$ cat src/rtl/image_bram_reader.sv
`default_nettype none
// ============================================================================
// Module      : image_bram_reader
// Description : Scans one image out of a negedge-clocked BRAM (addresses
//               0..NUM_PIXELS-1) and presents the pixels as a valid/ready
//               stream tagged with index and last flag. A 2-entry buffer with
//               credit-based read issue absorbs consumer backpressure.
// Revision    : 1.0 - initial release
// ============================================================================
module image_bram_reader #(
    parameter int NUM_PIXELS = 169,
    parameter int ADDR_W     = 8,
    parameter int DATA_W     = 8
) (
    input  logic              CLK,
    input  logic              RST_N,
    input  logic              START,
    output logic              BUSY,
    output logic              DONE,
    output logic [ADDR_W-1:0] BRAM_ADDR,
    output logic              BRAM_EN,
    output logic              BRAM_WE,
    output logic [DATA_W-1:0] BRAM_DI,
    input  logic [DATA_W-1:0] BRAM_DO,
    output logic [DATA_W-1:0] PIX_DATA,
    output logic [ADDR_W-1:0] PIX_INDEX,
    output logic              PIX_LAST,
    output logic              PIX_VALID,
    input  logic              PIX_READY
);

    localparam logic [ADDR_W-1:0] LAST_ADDR = ADDR_W'(NUM_PIXELS - 1);

    typedef enum logic [1:0] {
        S_IDLE   = 2'd0,
        S_READ   = 2'd1,
        S_DRAIN  = 2'd2,
        S_FINISH = 2'd3
    } state_t;

    state_t            state;
    state_t            state_next;

    logic [ADDR_W-1:0] issue_cnt;
    logic              issue;
    logic              push;
    logic              pop;
    logic              credit_ok;
    logic [2:0]        occupancy;

    logic [DATA_W-1:0] fifo_data  [2];
    logic [ADDR_W-1:0] fifo_index [2];
    logic              wr_ptr;
    logic              rd_ptr;
    logic [1:0]        fifo_count;

    // A read issued on the previous edge has its data on BRAM_DO now,
    // because the BRAM sampled the registered address on the falling edge.
    assign push = BRAM_EN;
    assign pop  = PIX_VALID & PIX_READY;

    // Pixels buffered plus in flight, after this edge's pop; a new read is
    // only allowed while this stays below the buffer depth.
    assign occupancy = {1'b0, fifo_count} + {2'b00, BRAM_EN} - {2'b00, pop};
    assign credit_ok = (occupancy < 3'd2);

    assign BUSY    = (state == S_READ) || (state == S_DRAIN);
    assign DONE    = (state == S_FINISH);
    assign BRAM_WE = 1'b0;
    assign BRAM_DI = '0;

    // Output stream is the buffer head, forced to zero while empty.
    assign PIX_VALID = (fifo_count != 2'd0);
    assign PIX_DATA  = PIX_VALID ? fifo_data[rd_ptr]  : '0;
    assign PIX_INDEX = PIX_VALID ? fifo_index[rd_ptr] : '0;
    assign PIX_LAST  = PIX_VALID && (fifo_index[rd_ptr] == LAST_ADDR);

    // State register.
    always_ff @(posedge CLK or negedge RST_N) begin
        if (!RST_N) begin
            state <= S_IDLE;
        end else begin
            state <= state_next;
        end
    end

    // Next-state and read-issue decision.
    always_comb begin
        state_next = state;
        issue      = 1'b0;
        case (state)
            S_IDLE: begin
                // Buffer is empty in IDLE, so the first read always has credit.
                if (START) begin
                    issue      = 1'b1;
                    state_next = (issue_cnt == LAST_ADDR) ? S_DRAIN : S_READ;
                end
            end
            S_READ: begin
                if (credit_ok) begin
                    issue = 1'b1;
                    if (issue_cnt == LAST_ADDR) begin
                        state_next = S_DRAIN;
                    end
                end
            end
            S_DRAIN: begin
                if (pop && PIX_LAST) begin
                    state_next = S_FINISH;
                end
            end
            S_FINISH: begin
                state_next = S_IDLE;
            end
            default: begin
                state_next = S_IDLE;
            end
        endcase
    end

    // BRAM read port and issue counter; address holds when no read issues.
    always_ff @(posedge CLK or negedge RST_N) begin
        if (!RST_N) begin
            BRAM_EN   <= 1'b0;
            BRAM_ADDR <= '0;
            issue_cnt <= '0;
        end else begin
            BRAM_EN <= issue;
            if (issue) begin
                BRAM_ADDR <= issue_cnt;
                if (issue_cnt != LAST_ADDR) begin
                    issue_cnt <= issue_cnt + 1'b1;
                end
            end
            if (state == S_FINISH) begin
                issue_cnt <= '0;
            end
        end
    end

    // Two-entry output buffer; simultaneous push and pop are both honoured.
    always_ff @(posedge CLK or negedge RST_N) begin
        if (!RST_N) begin
            fifo_data[0]  <= '0;
            fifo_data[1]  <= '0;
            fifo_index[0] <= '0;
            fifo_index[1] <= '0;
            wr_ptr        <= 1'b0;
            rd_ptr        <= 1'b0;
            fifo_count    <= 2'd0;
        end else begin
            if (push) begin
                fifo_data[wr_ptr]  <= BRAM_DO;
                fifo_index[wr_ptr] <= BRAM_ADDR;
                wr_ptr             <= ~wr_ptr;
            end
            if (pop) begin
                rd_ptr <= ~rd_ptr;
            end
            case ({push, pop})
                2'b10:   fifo_count <= fifo_count + 2'd1;
                2'b01:   fifo_count <= fifo_count - 2'd1;
                default: fifo_count <= fifo_count;
            endcase
        end
    end

endmodule
`default_nettype wire
$ cat config.mk
export PLATFORM = ihp-sg13g2
export DESIGN_NAME = image_bram_reader
export DESIGN_NICKNAME = d
export VERILOG_FILES = /design/src/rtl/image_bram_reader.sv
export SDC_FILE = /design/constraint.sdc
export NUM_CORES = 1
export LEC_CHECK = 0
export ABC_AREA = 1
export CAP_MARGIN = 30
export CORE_ASPECT_RATIO = 1.1
export CORE_UTILIZATION = 35
export DETAILED_ROUTE_END_ITERATION = 12
export DONT_BUFFER_PORTS = 1
export GPL_TIMING_DRIVEN = 0
export SETUP_SLACK_MARGIN = 0.2
export SLEW_MARGIN = 0
export SYNTH_ARGS = -nofsm -noshare
export SYNTH_HDL_FRONTEND = slang
export SYNTH_SLANG_ARGS = --single-unit
$ cat constraint.sdc
create_clock -name CLK -period 1.1 [get_ports CLK]
set_input_delay 0.11 -clock CLK [delete_from_list [all_inputs] [get_ports CLK]]
set_output_delay 0.11 -clock CLK [all_outputs]
set_load 0.01 [all_outputs]
==> run metrics, run 1 <==
area of the multi-input gates 0.00199 mm^2; Max VDD drop 14,600 uV; Reg2Reg Depth 12; critical path class reg2out; Metal2 wire length 6140 um; WP data arrival 1.14 ns; Cell Chain, Critical Path buf_16 > buf_16 > inv_8 > buf_16 > buf_16 > buf_4 > buf_16 > buf_16 > o21ai_1 > a21oi_2; Fin. Hold Viols 0; clk_skew 0.00625 ns; kind of cell adding the most delay to the critical path buffers and inverters; # port buffers 0; crit path time final 1.25 ns; worst skew pair latency 0.24 ns; Leak Pwr 520 nW; Syn. warnings 1; DRC viols 0; most common cell after layout, fill and taps aside nand2_1; pin count of the biggest net entering global routing 42; Power Density 1370 mW/mm^2; DR WL Metal4 83 um; I/O pin count 50; CP Buf/Inv Count 8; CP max stage delay 0.21 ns; R2R setup slack -0.11 ns; initial antenna violation count 0; 1st-iter DRT viols 105; via count 2,374; CTS tree done; setup violators final 17; count of final max-slew check failures 0; RSZ-0062 raised after global routing yes; fmax 0.802 GHz; WP depth 10; H-tree level count 3; grt ovf 0; Final Wtd Congestion 0.465; max-fanout violation count 2; worst-path fanout max 8; via count of the first global-routing pass 2,337; Tot GR Track Use 5.88%; Die Ht 161 um; Syn Std Cell Area 0.00508 mm^2; routed wire length 10,800 um; Die Span X 150 um; wire per inst 25.6 um; first-pass GRT wire length 15,900 um; worst hold path class in2reg; clock buffer depth 2; Root Buffer buf_4; Yosys reg bits 55; CP Data Required Time 0.99 ns; CTS Buf Count 9; Hold Path Depth 2; Layout Utilization 47.1%; critical path startpoint category flop; Seq/Total Area, Yosys 53.1%; Well-Tap Cells 0; Mapped Cells 335; worst slew pin tran 0.661 ns; die outline area 0.0242 mm^2; Synth cell types 27; status complete, but fails checks; share of cells above drive strength 1 29.1%; Worst Setup End Kind output pin; failing checks max-fanout violations, negative setup slack; fillers 840; clock sinks 55; Worst-path clk slew 0.05 ns; DP Wirelength 6970 um; Most common cell on crit path buf_16; Pre-antenna DRT Iters 4; Final WS setup -0.146 ns; slowest CP cell dfrbpq_2; Storage cell area 0.00271 mm^2; max_cap viols 0; Period Utilization, post-route 113%; ANT nets after route 0; core area 0.0143 mm^2; Metal3 routed WL 4600 um; worst relative slew slack 73.6%; commonest non-fill, non-tap cells in the layout 58 x nand2_1, 54 x o21ai_1, 49 x dfrbpq_1, 44 x buf_1, 42 x inv_1; n_diodes 0; total power 9.22 mW; Initial Utilization 35.6%; synth-to-layout area growth 32.3%; Synth Area per Inst 15.2 um^2; nets@finish 431; Row Count 33; Via-to-Cell Ratio 5.61
## synthesized netlist by cell type
library cell	instances	share of area (%)
nand2_1	74	11
dfrbpq_1	55	53
o21ai_1	54	9.6
inv_1	45	4.8
a21oi_1	18	3.2
buf_1	18	2.6
nor2_1	12	1.7
nand2_2	11	2.4
nand3_1	9	1.6
inv_2	4	0.57
nand4_1	4	0.86
nor3_1	4	0.71
xnor2_1	4	1.1
and2_1	3	0.54
nor3_2	3	0.96
buf_16	2	1.8
buf_8	2	0.93
nand2b_1	2	0.36
nor2_2	2	0.43
nor2b_1	2	0.36
a21oi_2	1	0.29
inv_4	1	0.21
inv_8	1	0.36
nand2b_2	1	0.29
or2_1	1	0.18
tielo	1	0.14
xor2_1	1	0.29
## worst paths after layout
check,startpoint,endpoint
worst max register to register,rd_ptr,state[0]
worst min-delay path,BRAM_DO[4],fifo_data[4]
min in group asynchronous,RST_N,fifo_index[2]
worst min register to register,fifo_data[10],fifo_data[10]
worst max-delay path,rd_ptr,PIX_DATA[6]
max in group asynchronous,RST_N,fifo_data[15]
## power by group
part           internal (mW)  switching, mW  total (mW)
clock network          0.356          0.436       0.793
registers               3.70          0.336        4.04
logic                   2.34           2.05        4.39
## logic make-up (layout without fill, tap and decap cells)
kind of cell,count (synthesis),in the layout,share of synthesized area (%)
xor+xnor,5,5,1.43
buf+inv,73,153,11.3
other cells,1,9,0.143
compound gates,73,73,13.2
flops,55,55,53.1
simple gates,128,128,20.9
## routing by layer
| metal | up-vias | part of all wire [%] | global-route usage (%) |
|---|---|---|---|
| Metal1 | 1255 | - | - |
| Metal2 | 1094 | 57 | 14.8 |
| Metal3 | 25 | 42 | 9.28 |
| Metal4 | 0 | 0.77 | 0 |
| Metal5 | - | 0 | 0 |
## repair_timing
| item | 4_1_cts | 5_1_grt |
|---|---|---|
| cloned | 0 | 0 |
| resized for setup | 93 | 32 |
| setup buffers | 27 | 12 |
| hold endpoints to repair | 25 | 13 |
| pin swaps | 25 | 17 |
| setup endpoints to repair | 68 | 73 |
| hold buffers | 7 | 4 |
## layout make-up
cell class                      instances  share of cell area, %
Sequential cell                        55                   40.3
Clock buffer                           14                   2.49
Inverter                               51                   4.84
Buffer                                 22                   6.43
Timing Repair Buffer                   65                   15.3
Tie cell                                9                  0.973
Multi-Input combinational cell        206                   29.6
Clock inverter                          1                 0.0811
## registers in the layout, indices dropped and copies added (netlist names)
signal and count:
state 2, fifo_count 2, BRAM_EN 1, fifo_data 16, wr_ptr 1, rd_ptr 1, BRAM_ADDR 8, issue_cnt 8
fifo_index 16
## worst reg2reg max path, delay by kind of cell, from the launching register on
kind	cells	stage delay, ns
simple gates	8	0.63
buf+inv	4	0.26
flops	1	0.21
## per-stage QoR
stage | setup TNS (ns) | std cells | hold slack (ns) | cell area, um^2 | setup slack [ns]
2_1_floorplan | 0 | 343 | 0.207 | 5140 | 0.202
3_3_place_gp | 0 | 343 | 0.238 | 5140 | 0.0135
3_5_place_dp | -5.86 | 356 | 0.235 | 5230 | -0.430
4_1_cts | -1.52 | 405 | 0.00131 | 6330 | -0.172
5_1_grt | -3.76 | 423 | 0.00725 | 6720 | -0.233
6_report | -1.37 | 423 | 0.0294 | 6720 | -0.146
Note: power is estimated with default switching activity, not from simulation.
==> run 2, diff against run 1 <==
Settings changed: BUFFER_PORTS_ARGS set to -buffer_cell sg13g2_buf_4, DONT_BUFFER_PORTS 1 to unset.
==> run 2 against run 1 <==
Effect of this change: global-route usage grew 0.31 points; the flow finishes with violations (negative setup slack); sequential cell count unchanged; core utilization up 7.0 points; largest cell class unchanged; critical path depth unchanged; maximum frequency down 8.1%; combinational power up 35%; die area unchanged.
==> run metrics, run 2 (same netlist as run 1, synthesis figures left out) <==
total power 10.7 mW; setup violators final 15; routed wire length 11,500 um; fmax 0.737 GHz; 1st-iter DRT viols 147; critical path startpoint category flop; worst relative slew slack 90.2%; worst hold path class in2reg; clock sinks 55; Leak Pwr 484 nW; Well-Tap Cells 0; # port buffers 40; clock buffer depth 2; clk_skew 0.00561 ns; share of cells above drive strength 1 37.4%; most common cell after layout, fill and taps aside buf_1; worst hold slack 0.0653 ns; top flop regs fifo_data x16, fifo_index x16; DP Wirelength 7620 um; Layout Utilization 54.1%; part of the power in registers 37.3%; status complete, but fails checks; pin count of the biggest net entering global routing 9; Layout Cells excl Fill 471; worst-path fanout max 5; Int Pwr 7.60 mW; Die Ht 161 um; via count 2,534; Initial Utilization 35.6%; pre-CTS setup slack -0.458 ns; Worst Setup EP PIX_LAST; ANT nets after route 0; Via-to-Cell Ratio 5.38; Comb pwr share 55.3%; Row Count 33; synth-to-layout area growth 51.9%; switching part of the total 29.2%; nets@finish 479; Pre-antenna DRT Iters 4; Worst Setup End Kind output pin; worst skew pair latency 0.24 ns; die outline area 0.0242 mm^2; Post-CTS Hold Fix Bufs 0; R2R setup slack -0.21 ns; first-pass GRT wire length 16,800 um; H-tree level count 3; I/O pin count 50; core area 0.0143 mm^2; Power Density 1390 mW/mm^2; initial antenna violation count 0; crit path time final 1.36 ns; Max VDD drop 20,300 uV; grt ovf 0; max_cap viols 0; Total Neg Setup Slack -2.39 ns; Final WS setup -0.256 ns; Tot GR Track Use 6.19%; worst slew pin tran 0.246 ns; Inst Count DP 405; Die Span X 150 um; Reg-to-Reg Start rd_ptr; commonest non-fill, non-tap cells in the layout 55 x buf_1, 54 x o21ai_1, 53 x nand2_1, 46 x dfrbpq_1, 41 x inv_1; Net Sw Power 3.14 mW; Root Buffer buf_4; critical path class reg2out; wire per inst 24.5 um; CTS Buf Count 9; count of final max-slew check failures 0; Worst R2R End state[0]; Final Wtd Congestion 0.469; Cell Area, Placed 0.00588 mm^2; Final Instance Area 0.00771 mm^2; DRC viols 0; n_diodes 0; CP Data Required Time 0.99 ns; Worst-path clk slew 0.05 ns; CTS tree done; Period Utilization, post-route 123%; RSZ-0062 raised after global routing yes; WP data arrival 1.25 ns; crit path from rd_ptr; Reg2Reg Depth 13; max-fanout violation count 0; Fin. Hold Viols 0; clock power share 7.4%; via count of the first global-routing pass 2,555; failing checks negative setup slack
run 2: per-layer routing:
layer   part of all wire (%)  GRT usage [%]  wire [um]  vias up
Metal5                     0              0          0        -
Metal4                   3.0              0        351        0
Metal3                    40           9.34       4590       54
Metal2                    57           16.1       6600     1131
Metal1                     -              -          -     1349
run 2: power by group through the flow:
stage	logic, mW	registers, mW	clock network (mW)
final	5.94	4.01	0.797
after CTS	4.70	3.99	0.812
after global placement	2.84	4.01	0
after global routing	6.32	4.05	0.881
after detailed placement	3.00	4.03	0
after floorplan	1.78	3.98	0
run 2: worst max-delay path: stages, from the launching register on:
cell,delay (ns)
dfrbpq_2,0.21
buf_16,0.08
buf_16,0.07
inv_8,0.03
buf_4,0.10
nand2_2,0.07
nand2_2,0.05
nand2_1,0.08
nor3_2,0.11
and2_2,0.14
buf_8,0.08
run 2: timing repair:
| action | 4_1_cts | 5_1_grt |
|---|---|---|
| pin swaps | 23 | 24 |
| resized for setup | 114 | 62 |
| setup buffers | 25 | 26 |
| endpoints found under the setup margin | 68 | 68 |
run 2: final cells by class:
class / instances / area (um^2)
repair buffers: 113 / 1940
plain buffers: 22 / 494
flip-flops and latches: 55 / 2710
fillers: 773 / 6540
tie cells: 9 / 65.3
clock buffers: 14 / 167
clock inverters: 1 / 5.44
inverters: 51 / 341
multi-input cells: 206 / 1990
run 2: worst min-delay path by stage:
stage,start,endpoint,slack (ns),depth (start not counted)
final,BRAM_DO[3],fifo_data[11],0.07,3
after global routing,BRAM_DO[3],fifo_data[3],0.04,3
after CTS,BRAM_DO[1],fifo_data[1],0.06,3
after detailed placement,fifo_index[15],fifo_index[15],0.28,2
after global placement,fifo_index[15],fifo_index[15],0.28,2
after floorplan,RST_N,BRAM_ADDR[0],0.21,0
